### src/rtl/button_conditioner.sv
// button_conditioner: synchronises and debounces the raw push-buttons and the
// mode switch bank, producing one-cycle press pulses, a debounced button
// level, and a mode value that only changes once the switches have settled.

// Per-button debounce FSM.
//   state        | meaning
//   IDLE         | button released and accepted as released
//   PRESS_WAIT   | sync went high, counting stable-high cycles
//   PRESSED      | press accepted, pulse already issued
//   RELEASE_WAIT | sync went low, counting stable-low cycles
module button_debounce #(
  parameter int DB_CYCLES = 1000000,
  parameter int CNT_W     = $clog2(DB_CYCLES)
) (
  input  logic CLK,
  input  logic clear_n,
  input  logic sync,
  output logic pulse,
  output logic level
);

  localparam logic [1:0] IDLE         = 2'd0;
  localparam logic [1:0] PRESS_WAIT   = 2'd1;
  localparam logic [1:0] PRESSED      = 2'd2;
  localparam logic [1:0] RELEASE_WAIT = 2'd3;

  localparam logic [CNT_W-1:0] CNT_MAX = CNT_W'(DB_CYCLES - 1);

  logic [1:0]       state_q, state_d;
  logic [CNT_W-1:0] cnt_q, cnt_d;
  logic             pulse_d;

  // Next-state, counter and pulse decode; counters restart on every entry
  // into a wait state and stop at CNT_MAX by leaving that state.
  always_comb begin
    state_d = state_q;
    cnt_d   = cnt_q;
    pulse_d = 1'b0;
    case (state_q)
      IDLE: begin
        if (sync) begin
          state_d = PRESS_WAIT;
          cnt_d   = '0;
        end
      end
      PRESS_WAIT: begin
        if (!sync) begin
          state_d = IDLE;
        end else if (cnt_q == CNT_MAX) begin
          state_d = PRESSED;
          pulse_d = 1'b1;
        end else begin
          cnt_d = cnt_q + 1'b1;
        end
      end
      PRESSED: begin
        if (!sync) begin
          state_d = RELEASE_WAIT;
          cnt_d   = '0;
        end
      end
      RELEASE_WAIT: begin
        if (sync) begin
          state_d = PRESSED;
        end else if (cnt_q == CNT_MAX) begin
          state_d = IDLE;
        end else begin
          cnt_d = cnt_q + 1'b1;
        end
      end
      default: begin
        state_d = IDLE;
        cnt_d   = '0;
      end
    endcase
  end

  // State, counter and registered pulse; reset drops any in-flight pulse.
  always_ff @(posedge CLK or negedge clear_n) begin
    if (!clear_n) begin
      state_q <= IDLE;
      cnt_q   <= '0;
      pulse   <= 1'b0;
    end else begin
      state_q <= state_d;
      cnt_q   <= cnt_d;
      pulse   <= pulse_d;
    end
  end

  // The button counts as down once accepted, until the release is accepted.
  always_comb begin
    level = (state_q == PRESSED) || (state_q == RELEASE_WAIT);
  end

endmodule

module button_conditioner #(
  parameter int DB_CYCLES = 1000000
) (
  input  logic       CLK,
  input  logic       clear_n,
  input  logic       btn_next_raw,
  input  logic       btn_clear_raw,
  input  logic [2:0] sw_ms_raw,
  output logic       next_pulse,
  output logic       clear_pulse,
  output logic       next_level,
  output logic [2:0] MS_db
);

  localparam int CNT_W = $clog2(DB_CYCLES);
  localparam logic [CNT_W-1:0] CNT_MAX = CNT_W'(DB_CYCLES - 1);

  // Bit order: {sw_ms[2:0], clear, next}.
  logic [4:0] meta_q, sync_q;
  logic [2:0] ms_sync;
  logic [2:0] cand_q;
  logic [CNT_W-1:0] mode_cnt_q;
  logic clear_level;

  // Two-flop synchroniser for every raw input.
  always_ff @(posedge CLK or negedge clear_n) begin
    if (!clear_n) begin
      meta_q <= '0;
      sync_q <= '0;
    end else begin
      meta_q <= {sw_ms_raw, btn_clear_raw, btn_next_raw};
      sync_q <= meta_q;
    end
  end

  assign ms_sync = sync_q[4:2];

  button_debounce #(.DB_CYCLES(DB_CYCLES), .CNT_W(CNT_W)) u_next (
    .CLK     (CLK),
    .clear_n (clear_n),
    .sync    (sync_q[0]),
    .pulse   (next_pulse),
    .level   (next_level)
  );

  button_debounce #(.DB_CYCLES(DB_CYCLES), .CNT_W(CNT_W)) u_clear (
    .CLK     (CLK),
    .clear_n (clear_n),
    .sync    (sync_q[1]),
    .pulse   (clear_pulse),
    .level   (clear_level)
  );

  // Mode filter: the whole 3-bit word is tracked as one candidate, so any bit
  // change restarts the count and MS_db never shows a mixed value.
  always_ff @(posedge CLK or negedge clear_n) begin
    if (!clear_n) begin
      cand_q     <= 3'b000;
      mode_cnt_q <= '0;
      MS_db      <= 3'b000;
    end else if (ms_sync != cand_q) begin
      cand_q     <= ms_sync;
      mode_cnt_q <= '0;
    end else if (cand_q != MS_db) begin
      if (mode_cnt_q == CNT_MAX) begin
        MS_db      <= cand_q;
        mode_cnt_q <= '0;
      end else begin
        mode_cnt_q <= mode_cnt_q + 1'b1;
      end
    end
  end

  // The clear level has no consumer; fold it in so it is visibly used.
  logic unused_ok;
  assign unused_ok = clear_level;

endmodule
### config.mk
export PLATFORM = asap7
export DESIGN_NAME = button_conditioner
export DESIGN_NICKNAME = d
export VERILOG_FILES = /design/src/rtl/button_conditioner.sv
export SDC_FILE = /design/constraint.sdc
export NUM_CORES = 1
export LEC_CHECK = 0
export ABC_CLOCK_PERIOD_IN_PS = 290
export BUFFER_PORTS_ARGS = -buffer_cell BUFx4_ASAP7_75t_R
export CAP_MARGIN = 20
export CELL_PAD_IN_SITES_DETAIL_PLACEMENT = 0
export CELL_PAD_IN_SITES_GLOBAL_PLACEMENT = 2
export CORE_ASPECT_RATIO = 1.1
export CORE_MARGIN = 1
export CORE_UTILIZATION = 25
export CORNER = BC
export DETAILED_ROUTE_END_ITERATION = 8
export PLACE_DENSITY = 0.59
export SYNTH_ARGS = -nofsm -noshare
export SYNTH_HDL_FRONTEND = slang
export SYNTH_SLANG_ARGS = --single-unit
export TNS_END_PERCENT = 10
### constraint.sdc
# times in ps, capacitances in fF
create_clock -name CLK -period 290 [get_ports CLK]
set_clock_uncertainty 20 [all_clocks]
set_input_delay 58 -clock CLK [delete_from_list [all_inputs] [get_ports CLK]]
set_output_delay 58 -clock CLK [all_outputs]
set_load 3 [all_outputs]
== Word-level counts from Yosys, hierarchy flattened ==
Index checks and enable logic that the tools add are counted.

* $add $sub $neg: 3
* Multiply operators: 0
* Divide/modulo/power cells: 0
* Magnitude comparators: 0
* Equality and inequality tests: 23
* Shift operators: 0
* Mux-type cells: 35
* Bitwise operators: 1
* Reductions and logical operators: 9

{| class="wikitable"
|+ Operators by type and width
! cell !! count
|-
| 2-to-1 mux 20 bit || 13
|-
| one-hot mux 20 bit (4 select lines) || 2
|-
| adder 20 x 1 -> 20 bit, second input constant || 3
|-
| equality test 20 bit, second input constant || 3
|-
| 2-to-1 mux 2 bit || 12
|-
| inequality test 2 bit, second input constant || 8
|-
| one-hot mux 2 bit (4 select lines) || 2
|-
| AND reduction 4 bit || 4
|-
| inequality test 3 x 2 -> 1 bit, second input constant || 4
|-
| equality test 2 bit, second input constant || 4
|-
| 2-to-1 mux 1 bit || 6
|-
| inequality test 3 bit || 2
|-
| equality test 2 x 1 -> 1 bit, second input constant || 2
|-
| logical NOT 2 bit || 2
|-
| AND reduction 3 bit || 1
|-
| nonzero test 2 bit || 1
|-
| logical OR 1 bit || 1
|-
| NOT 1 bit || 1
|}

* Flip-flop bits (word level): 82
* Bits in latches: 0
* Bits in writable memories: 0
* ROM bits: 0
* Output and inout bits: 6
* Memories: 0

== Logic depth before layout (Yosys ltp) ==
Gate-level depths: netlist of the first run.

* Depth in word-level cells: 4
* Gate-level depth with buffers: 8
* Depth with buffers taken out: 6

== By module ==
From an unflattened synthesis of the first run, not the netlist that was laid out.

* Cell total of the unflattened synthesis: 418
* Area total of the unflattened synthesis: 63.233 µm²

{| class="wikitable"
|+ Modules (own cells, without submodules)
! module !! instances !! cells each !! area each (µm²) !! seq. area each (µm²)
|-
| button_debounce || 2 || 127 || 18.487 || 8.719
|-
| button_conditioner || 1 || 164 || 26.259 || 13.647
|}

== Worst setup path before layout of the first run ==
No wires, ideal clock.

* Path kind: flip-flop to flip-flop
* Start: register u_next.cnt_q[1]
* End: register u_next.cnt_q[3]
* Setup time: 14.8 ps
* Data arrival time: 219.0 ps
* Required time: 255.2 ps
* Path slack: 36.2 ps
* Stages on the path, launching flop included: 8
* Buffers on the path: 2
* Cell sequence: DFFASRHQNx1 > OR5x1 > BUFx6f > OR5x1 > OR4x2 > BUFx6f > NAND2x1 > AND3x2

* Cells in the longest elaborated chain, start to end: 4
* Elaborated cells on any way between the ends: 6
* Those cells by class: add/sub (1); eq/ne (1); mux (4)

{| class="wikitable"
|+ RTL lines
! element !! line !! RTL
|-
| from (decl) || 30 || <nowiki>logic [CNT_W-1:0] cnt_q, cnt_d;</nowiki>
|-
| from (signal assigned) || 86 || <nowiki>cnt_q <= cnt_d;</nowiki>
|-
| adder 20 x 1 -> 20 bit or equality test 20 bit (tied branches) || - ||
|-
| 2-to-1 mux 20 bit (*) || 49, 65 ||
|-
| 2-to-1 mux 20 bit, on equally long branches || 63, 47 ||
|-
| one-hot mux 20 bit (4 select lines) (*) || 39 || <nowiki>case (state_q)</nowiki>
|}

Mark *: on every way between the ends. The rest lies on a longest branch, timed or not. The select of a mux whose other input is x is not followed.
A chain may end at the register's enable or synchronous reset.

== Worst setup path after layout of the first run ==
* Start: register u_clear.cnt_q[0]
* End: register u_clear.cnt_q[13]

* Cells in the longest elaborated chain, start to end: 4
* Elaborated cells on any way between the ends: 6
* Those cells by class: add/sub (1); eq/ne (1); mux (4)

{| class="wikitable"
|+ RTL lines
! element !! line
|-
| from (decl) || 30
|-
| from (signal assigned) || 86
|-
| adder 20 x 1 -> 20 bit or equality test 20 bit (tied branches) || -
|-
| 2-to-1 mux 20 bit (*) || 49, 65
|-
| 2-to-1 mux 20 bit, on equally long branches || 63, 47
|-
| one-hot mux 20 bit (4 select lines) (*) || 39
|}

Marks and branches as above.

==> results.py, run 1 <==
metrics = {
    "outcome": {
        "status": "complete, but fails checks",
        "violations": "hold timing",
    },
    "pwr": {
        "finalPower_w": 0.000654,
        "ir_worst_vdd_v": 0.00269,
        "leakagePower_nw": 33.8,
        "p_per_area_nw_per_um2": 8760,
    },
    "sta": {
        "rsz0062_at_grt": "no",
        "whs_ps": -0.0454,
        "hold_viol_final": 2,
        "timing.final.crit_share_pct": 87.8,
        "drv_slew": 0,
        "setup_viol": 0,
        "max_slew_margin_pct": 36.0,
        "tns_ps": 0,
        "period_minus_slack_ps": 255,
        "tightestPinTransition_ps": 205,
        "max_freq_mhz": 3930,
    },
    "cts": {
        "cts_buffers": 9,
        "worstSkewPairLatency_ps": 50,
        "cts_buffer_depth": 2,
        "path_clk_slew_ps": 22,
        "htreeDepth": 3,
        "clkSinkCount": 82,
        "root_buffer": "BUFx4",
        "cts_tree": "done",
    },
    "logic_synthesis": {
        "netlist_area_sq_um": 64.1,
        "ys_warn_count": 1,
        "netlist_instances": 421,
        "yosys.cell_types.count": 35,
        "synth-seq-area-share_pct": 48.5,
        "postSynthAreaPerCell_sq_um": 0.152,
        "ys_ff_latch": 82,
    },
    "route": {
        "wire_per_inst_microns": 1.84,
        "post-route-drc-count": 0,
        "postRouteAntennaNets": 0,
        "num_vias": 4218,
        "via_per_inst": 6.42,
        "wl_mm": 1.21,
        "drt_pass1_iterations": 2,
        "drt_iter0_drc": 56,
    },
    "job": {
        "max-cap-violations": 0,
    },
    "floorplanning": {
        "dieArea_sq_um": 324,
        "core_sq_um": 251,
        "die_y_microns": 18.8,
        "io_pins": 13,
        "fp-row-count": 61,
        "initial_core_util_pct": 25.6,
        "chipWidth_microns": 17.3,
    },
    "worst_setup_path": {
        "critPathKind": "register to register",
        "r2r_setup_slack_ps": 35,
        "critPathRequiredTime_ps": 305,
        "startpoint_type": "register",
        "worstRegToRegCells": 6,
        "cp_max_fo": 9,
        "critPathArrivalTime_ps": 270,
        "reg2reg_to": "u_clear.cnt_q[13]",
        "reg2reg_from": "u_clear.cnt_q[0]",
        "worstSetupStartpoint": "u_clear.cnt_q[0]",
        "critPathCaptureType": "register",
    },
    "placed_design": {
        "gp_congestion": 0.524,
        "dpl.hpwl_microns": 849,
        "numPortBuffers": 12,
    },
    "cells_and_area": {
        "layout-drive-gt1-share_pct": 24.1,
        "fill_cells": 1161,
        "area_growth_pct": 16.5,
        "final_nets": 537,
        "diodes": 0,
        "most-common-layout-cells": "DFFASRHQNx1, TIEHIx1, INVx1, OR3x1, AND3x1",
        "final_util_pct": 29.8,
    },
    "grt": {
        "grt_pass1_wl_mm": 1.97,
        "overflow": 0,
        "first_global_vias": 3940,
        "grtUsageTotal_pct": 4.67,
        "grt_max_degree": 79,
    },
    "worst_hold_path": {
        "hold_class": "input port to async pin",
    },
}
==> state kept, by name, summed over array words and instances, names as in the netlist <==
signal           cells
u_next.cnt_q        20
u_clear.pulse        1
MS_db                3
u_next.pulse         1
u_next.state_q       2
cand_q               3
meta_q               5
u_clear.cnt_q       20
mode_cnt_q          20
u_clear.state_q      2
sync_q               5
==> critical path, stage by stage (launching register included) <==
cell and delay (ps):
DFFASRHQNx1 56, OR5x1 35, OR5x1 42, BUFx3 23, OR4x1 32, NAND2x1 9, OA211x2 21
==> synth_stat cells (all sizes together) <==
cell,n,area (sq um)
DFFASRHQN,82,31.1
INV,44,1.94
AND3,33,2.95
OR3,33,2.89
NAND2,25,2.19
AND2,22,1.92
OR4,22,2.26
BUF,17,1.49
OAI21,16,1.87
AO21,15,1.31
OR5,15,1.75
NOR2,13,1.14
XNOR2,12,1.92
XOR2,12,1.92
AOI21,9,1.05
OA211,9,1.05
OR2,8,0.700
AND4,7,0.714
AND5,6,0.875
OA21,6,0.612
NOR3,5,0.802
AOI221,3,0.612
AO22,1,0.146
AO31,1,0.233
AOI211,1,0.175
NAND3,1,0.160
OA22,1,0.146
OAI22,1,0.146
TIEHI,1,0.0437
==> logic make-up after synthesis <==
| family | Yosys count | share of synthesized area [%] |
|---|---|---|
| buffers and inverters | 61 | 5.35 |
| AOI/OAI and AO/OA | 63 | 11.5 |
| and+or+nand+nor | 190 | 28.6 |
| other | 1 | 0.0682 |
| xor gates and xnor gates | 24 | 6.01 |
| DFF | 82 | 48.5 |
==> layer usage <==
| metal | routed length [microns] | vias to the layer above | global-route usage, % |
|---|---|---|---|
| M7 | 0 | - | 0 |
| M6 | 0 | 0 | 0 |
| M5 | 21 | 0 | 1.41 |
| M4 | 54 | 17 | 1.02 |
| M3 | 602 | 124 | 9.47 |
| M2 | 531 | 2461 | 10.9 |
| M1 | - | 1616 | - |
==> stage by stage <==
stage | instances | instance area (sq um) | setup slack (ps)
2_1_floorplan | 502 | 67.6 | 36.2
3_3_place_gp | 631 | 72.0 | 42.3
3_5_place_dp | 631 | 72.0 | 41.1
4_1_cts | 657 | 74.6 | 36.1
5_1_grt | 657 | 74.6 | 31.4
6_report | 657 | 74.6 | 35.5
==> where the power goes <==
part,total (W),internal (W),switching (W)
clock,0.000285,0.000113,0.000171
combinational,0.0000831,0.0000337,0.0000493
sequential,0.000286,0.000272,0.0000142
==> cell type report <==
type,instances,area [sq um],share of cell area [%]
tie,82,3.59,4.80
inverter,44,1.94,2.60
clock inverter,6,0.787,1.05
multi-input combinational,277,29.5,39.6
tap,122,3.56,4.77
timing repair buffer,34,3.00,4.02
clock buffer,10,1.15,1.54
sequential,82,31.1,41.6
==> worst max path at each step <==
stage	endpoint	slack, ps	cells after the start
after floorplan	u_next.cnt_q[3]	36	7
after global placement	u_clear.cnt_q[13]	42	6
after detailed placement	u_clear.cnt_q[13]	41	6
after CTS	u_clear.cnt_q[13]	36	6
after global routing	u_clear.cnt_q[19]	31	5
final	u_clear.cnt_q[13]	35	6
==> timing repair <==
action,in CTS,in global routing
hold buffers,10,0
setup buffers,0,0
endpoints found under the hold margin,5,0
resized for setup,0,0
No activity file was read; power rests on OpenSTA's default activity.
==> inputs of run 2 (changes only) <==
==> config.mk (replaced) <==
export PLATFORM = asap7
export DESIGN_NAME = button_conditioner
export DESIGN_NICKNAME = d
export VERILOG_FILES = /design/src/rtl/button_conditioner.sv
export SDC_FILE = /design/constraint.sdc
export NUM_CORES = 1
export LEC_CHECK = 0
export BUFFER_PORTS_ARGS = -buffer_cell BUFx4_ASAP7_75t_R
export CAP_MARGIN = 20
export CELL_PAD_IN_SITES_DETAIL_PLACEMENT = 0
export CELL_PAD_IN_SITES_GLOBAL_PLACEMENT = 2
export CORE_MARGIN = 1
export CORE_UTILIZATION = 44
export CORNER = BC
export DETAILED_ROUTE_END_ITERATION = 8
export PLACE_DENSITY = 0.88
export SYNTH_ARGS = -nofsm -noshare
export SYNTH_HDL_FRONTEND = slang
export SYNTH_SLANG_ARGS = --single-unit
export TNS_END_PERCENT = 10
==> results.py, run 2 (synthesis gave the netlist of run 1 again) <==
metrics = {
    "outcome": {
        "status": "finished, final reports clean",
    },
    "cells_and_area": {
        "reg.largest.list": "mode_cnt_q: 20 flops, u_clear.cnt_q: 20 flops, u_next.cnt_q: 20 flops",
        "final_nets": 529,
        "layout-drive-gt1-share_pct": 23.0,
        "final_util_pct": 51.2,
        "diodes": 0,
        "most-common-layout-cells": "DFFASRHQNx1, TIEHIx1, INVx1, OR3x1, AND3x1",
        "area_growth_pct": 14.2,
    },
    "pwr": {
        "p_per_area_nw_per_um2": 9360,
        "ir_worst_vdd_v": 0.00269,
        "leakagePower_nw": 33.7,
        "finalPower_w": 0.000685,
    },
    "cts": {
        "cts_buffer_depth": 2,
        "worstSkewPairLatency_ps": 48,
        "cts_tree": "done",
        "clkSinkCount": 82,
        "cts_buffers": 9,
        "root_buffer": "BUFx4",
        "path_clk_slew_ps": 18,
        "htreeDepth": 3,
    },
    "route": {
        "drt_iter0_drc": 139,
        "via_per_inst": 6.90,
        "post-route-drc-count": 0,
        "wire_per_inst_microns": 1.76,
        "drt_pass1_iterations": 4,
        "postRouteAntennaNets": 0,
        "num_vias": 4241,
        "wl_mm": 1.08,
    },
    "placed_design": {
        "post-place-ws_ps": 31.1,
        "dpl.hpwl_microns": 745,
        "numPortBuffers": 12,
        "gp_congestion": 0.535,
    },
    "worst_setup_path": {
        "critPathArrivalTime_ps": 278,
        "cp_num_buf_inv": 1,
        "crit_path_frequent_cell": "OR5x1",
        "slowest_delay_ps": 55,
        "worstRegToRegCells": 6,
        "critical_path_cell_count": 6,
        "crit_family": "simple AND/OR/NAND/NOR gates",
        "critPathRequiredTime_ps": 305,
        "worstSetupStartpoint": "u_clear.cnt_q[0]",
        "critPathCaptureType": "register",
        "cp_max_fo": 8,
        "crit_chain": "OR5x1 > OR5x1 > BUFx3 > OR4x1 > NAND2x1 > OA211x2",
        "reg2reg_from": "u_clear.cnt_q[0]",
        "startpoint_type": "register",
        "critPathSlowestCell": "DFFASRHQNx1",
        "critPathKind": "register to register",
    },
    "sta": {
        "timing.final.crit_share_pct": 90.7,
        "tns_ps": 0,
        "drv_slew": 0,
        "setup_viol": 0,
        "max_freq_mhz": 3800,
        "hold_viol_final": 0,
        "rsz0062_at_grt": "no",
        "tightestPinTransition_ps": 176,
        "period_minus_slack_ps": 263,
        "max_slew_margin_pct": 45.1,
        "fin_ws_ps": 27.0,
    },
    "grt": {
        "grt_pass1_wl_mm": 1.81,
        "overflow": 0,
        "first_global_vias": 3879,
        "grt_max_degree": 83,
        "grtUsageTotal_pct": 7.06,
    },
    "floorplanning": {
        "die_y_microns": 14.1,
        "dieArea_sq_um": 198,
        "io_pins": 13,
        "core_sq_um": 143,
        "chipWidth_microns": 14.1,
        "fp-row-count": 44,
        "initial_core_util_pct": 44.8,
    },
    "job": {
        "max-cap-violations": 0,
    },
    "worst_hold_path": {
        "hp-start": "sw_ms_raw[2]",
        "hold_class": "input port to register",
        "min_path_cells": 2,
    },
}
-- run 2: cell types whose count changed in the layout (fill, tap and decap cells not counted) --
cell	before	now
BUFx12	1	2
BUFx2	10	5
BUFx3	12	9
BUFx8	0	3
CKINVDCx5p33	1	0
INVx4	1	0
INVx5	3	1
-- run 2: timing repair --
item / in CTS / in global routing
setup buffers: 0 / 0
hold buffers: 5 / 0
hold endpoints to repair: 5 / 0
resized for setup: 0 / 0
setup endpoints to repair: 0 / 0
-- run 2: path summary, 6_finish.rpt --
kind	end	slack, ps
setup / recovery	u_clear.cnt_q[13]	27
hold / removal	meta_q[4]	4
setup reg to reg	u_clear.cnt_q[13]	27
hold reg to reg	sync_q[1]	11
max in group asynchronous	u_clear.cnt_q[17]	192
min in group asynchronous	mode_cnt_q[3]	11
-- run 2: metal layers --
layer  share of wire, %  global-route usage, %  up-vias  wire length, microns
M1                    -                      -     1600                     -
M2                   43                   17.2     2469                   467
M3                   49                   13.5      157                   534
M4                  5.4                   1.74       15                    59
M5                  1.8                   2.24        0                    20
M6                    0                      0        0                     0
M7                    0                      0        -                     0
-- run 2: through the flow --
| stage | std cells | area [sq um] | hold WS, ps |
|---|---|---|---|
| 6_report | 615 | 73.2 | 4.10 |
| 5_1_grt | 615 | 73.2 | 0.0148 |
| 4_1_cts | 615 | 73.2 | 2.20 |
| 3_5_place_dp | 594 | 70.7 | 11.1 |
| 3_3_place_gp | 594 | 70.7 | 11.1 |
| 2_1_floorplan | 502 | 67.6 | 10.8 |
-- run 2: report_power, final --
group	leakage, nW	switching [W]	internal (W)
clock	1.73	0.000148	0.000171
sequential	8.51	0.0000148	0.000272
combinational	23.5	0.0000473	0.0000319
total	33.7	0.000210	0.000475
-- run 2: final cells by class --
cell class / count / area (sq um)
inverters: 44 / 1.94
multi-input cells: 277 / 29.5
fillers: 764 / 69.9
clock inverters: 2 / 0.175
repair buffers: 26 / 2.38
flip-flops and latches: 82 / 31.1
clock buffers: 14 / 1.91
tie cells: 82 / 3.59
well taps: 88 / 2.57
==> inputs of run 3 (changes only) <==
--- a/config.mk
+++ b/config.mk
@@ -10,10 +10,10 @@
 export CELL_PAD_IN_SITES_DETAIL_PLACEMENT = 0
 export CELL_PAD_IN_SITES_GLOBAL_PLACEMENT = 2
 export CORE_MARGIN = 1
-export CORE_UTILIZATION = 44
+export CORE_UTILIZATION = 40
 export CORNER = BC
 export DETAILED_ROUTE_END_ITERATION = 8
-export PLACE_DENSITY = 0.88
+export PLACE_DENSITY = 0.85
 export SYNTH_ARGS = -nofsm -noshare
 export SYNTH_HDL_FRONTEND = slang
 export SYNTH_SLANG_ARGS = --single-unit
==> constraint.sdc (replaced) <==
# times in ps, capacitances in fF
create_clock -name CLK -period 240 [get_ports CLK]
set_clock_uncertainty 20 [all_clocks]
set_input_delay 48 -clock CLK [delete_from_list [all_inputs] [get_ports CLK]]
set_output_delay 48 -clock CLK [all_outputs]
set_load 3 [all_outputs]
==> results.py, run 3 (synthesis gave the netlist of run 1 again) <==
metrics = {
    "floorplanning": {
        "io_pins": 13,
        "core_sq_um": 156,
        "chipWidth_microns": 14.7,
        "dieArea_sq_um": 215,
        "die_y_microns": 14.7,
        "fp-row-count": 46,
        "initial_core_util_pct": 41.0,
    },
    "route": {
        "wl_mm": 1.13,
        "drt_pass1_iterations": 4,
        "num_vias": 4496,
        "via_per_inst": 6.66,
        "drt_iter0_drc": 71,
        "post-route-drc-count": 0,
        "wire_per_inst_microns": 1.68,
        "postRouteAntennaNets": 0,
    },
    "sta": {
        "hold_viol_final": 1,
        "max_freq_mhz": 4220,
        "whs_ps": -0.916,
        "timing.final.crit_share_pct": 98.8,
        "drv_slew": 0,
        "rsz0062_at_grt": "yes",
        "tightestPinTransition_ps": 105,
        "max_slew_margin_pct": 67.1,
        "setup_viol": 0,
        "period_minus_slack_ps": 237,
    },
    "placed_design": {
        "numPortBuffers": 12,
        "dpl.hpwl_microns": 820,
        "gp_congestion": 0.568,
    },
    "cts": {
        "path_clk_slew_ps": 21,
        "htreeDepth": 3,
        "cts_buffer_depth": 2,
        "worstSkewPairLatency_ps": 49,
        "cts_buffers": 9,
        "ctsResizeCount": 0,
        "root_buffer": "BUFx4",
        "clkSinkCount": 82,
        "cts_tree": "done",
    },
    "cells_and_area": {
        "multi_input_area_sq_um": 29.5,
        "final_nets": 585,
        "most-common-layout-cells": "DFFASRHQNx1, TIEHIx1, BUFx3, INVx1, OR3x1",
        "layout-drive-gt1-share_pct": 30.4,
        "reg.largest.list": "mode_cnt_q: 20 flops, u_clear.cnt_q: 20 flops, u_next.cnt_q: 20 flops",
        "diodes": 0,
        "fill_cells": 810,
        "area_growth_pct": 21.5,
        "final_util_pct": 49.8,
        "regArea_sq_um": 31.1,
    },
    "pwr": {
        "p_clk_share_pct": 42.4,
        "pwr-share-comb_pct": 15.8,
        "switchingPower_w": 0.000273,
        "p_per_area_nw_per_um2": 10400,
        "finalPower_w": 0.000808,
        "leakagePower_nw": 40.1,
        "seq_power_share_pct": 41.8,
        "p_int_w": 0.000535,
        "ir_worst_vdd_v": 0.00367,
        "p_sw_share_pct": 33.8,
    },
    "worst_setup_path": {
        "critPathCaptureType": "register",
        "cp_num_buf_inv": 0,
        "cp_max_fo": 14,
        "startpoint_type": "register",
        "crit_family": "simple AND/OR/NAND/NOR gates",
        "critPathKind": "register to register",
        "crit_chain": "OR5x1 > OR5x1 > OR4x2 > NAND2x1 > AND3x2",
        "crit_path_frequent_cell": "OR5x1",
        "slowest_delay_ps": 50,
        "critPathArrivalTime_ps": 252,
        "critPathSlowestCell": "OR4x2",
        "critPathRequiredTime_ps": 255,
    },
    "grt": {
        "grt_pass1_wl_mm": 1.89,
        "overflow": 0,
        "first_global_vias": 4101,
        "grtUsageTotal_pct": 6.78,
        "grt_max_degree": 49,
    },
    "job": {
        "max-cap-violations": 0,
    },
    "outcome": {
        "status": "complete, but fails checks",
        "violations": "hold timing",
    },
    "worst_hold_path": {
        "hold_class": "input port to async pin",
    },
}
## run 3: metal layers
| metal | vias up | share of wire (%) | GRT usage (%) | wire, microns |
|---|---|---|---|---|
| M1 | 1712 | - | - | - |
| M2 | 2587 | 41 | 15.9 | 466 |
| M3 | 178 | 51 | 13.6 | 575 |
| M4 | 19 | 6.3 | 1.51 | 71 |
| M5 | 0 | 1.8 | 2.11 | 20 |
| M6 | 0 | 0 | 0 | 0 |
| M7 | - | 0 | 0 | 0 |
## run 3: worst reg2reg max path, stage delays in order (launching register included)
cell and delay (ps):
DFFASRHQNx1 44, OR5x1 37, OR5x1 32, OR4x2 50
NAND2x1 19, AND3x2 21
## run 3: cell type report
cell class	instances	share of cell area, %
well taps	92	3.44
multi-input cells	277	37.9
clock inverters	5	0.562
clock buffers	11	1.70
flip-flops and latches	82	39.9
inverters	44	2.49
repair buffers	82	9.36
tie cells	82	4.61
## run 3: power by group through the flow
| stage | registers [W] | logic (W) | clock network (W) |
|---|---|---|---|
| 6_report | 0.000338 | 0.000128 | 0.000342 |
| 5_1_grt | 0.000339 | 0.000134 | 0.000365 |
| 4_1_cts | 0.000338 | 0.000125 | 0.000348 |
| 3_5_place_dp | 0.000348 | 0.000121 | 0 |
| 3_3_place_gp | 0.000348 | 0.000120 | 0 |
| 2_1_floorplan | 0.000354 | 0.0000745 | 0 |
## run 3: worst paths after layout
path	startpoint	slack, ps	cells past startpoint	endpoint
min	clear_n	-0.9	2	meta_q[0]
max reg2reg	u_next.cnt_q[3]	3	5	u_next.cnt_q[9]
min in group CLK	btn_next_raw	5	3	meta_q[0]
max in group asynchronous	clear_n	142	3	u_clear.pulse
min reg2reg	meta_q[2]	10	1	sync_q[2]
max	u_next.cnt_q[3]	3	5	u_next.cnt_q[9]
## run 3: timing repair
item                                    4_1_cts  5_1_grt
endpoints found under the setup margin        0        3
setup buffers                                 0        3
hold endpoints to repair                     51        0
hold buffers                                 11        0
## run 3: stage by stage
step	hold WS (ps)	worst slack, ps	cells	cell area [sq um]	TNS (ps)
after floorplan	10.8	-12.5	502	67.7	-99.7
after global placement	11.4	8.47	644	75.0	0
after detailed placement	11.2	7.51	644	75.0	0
after CTS	2.25	3.77	671	77.6	0
after global routing	0.450	-0.433	675	77.9	-1.27
final	-0.916	2.83	675	77.9	0
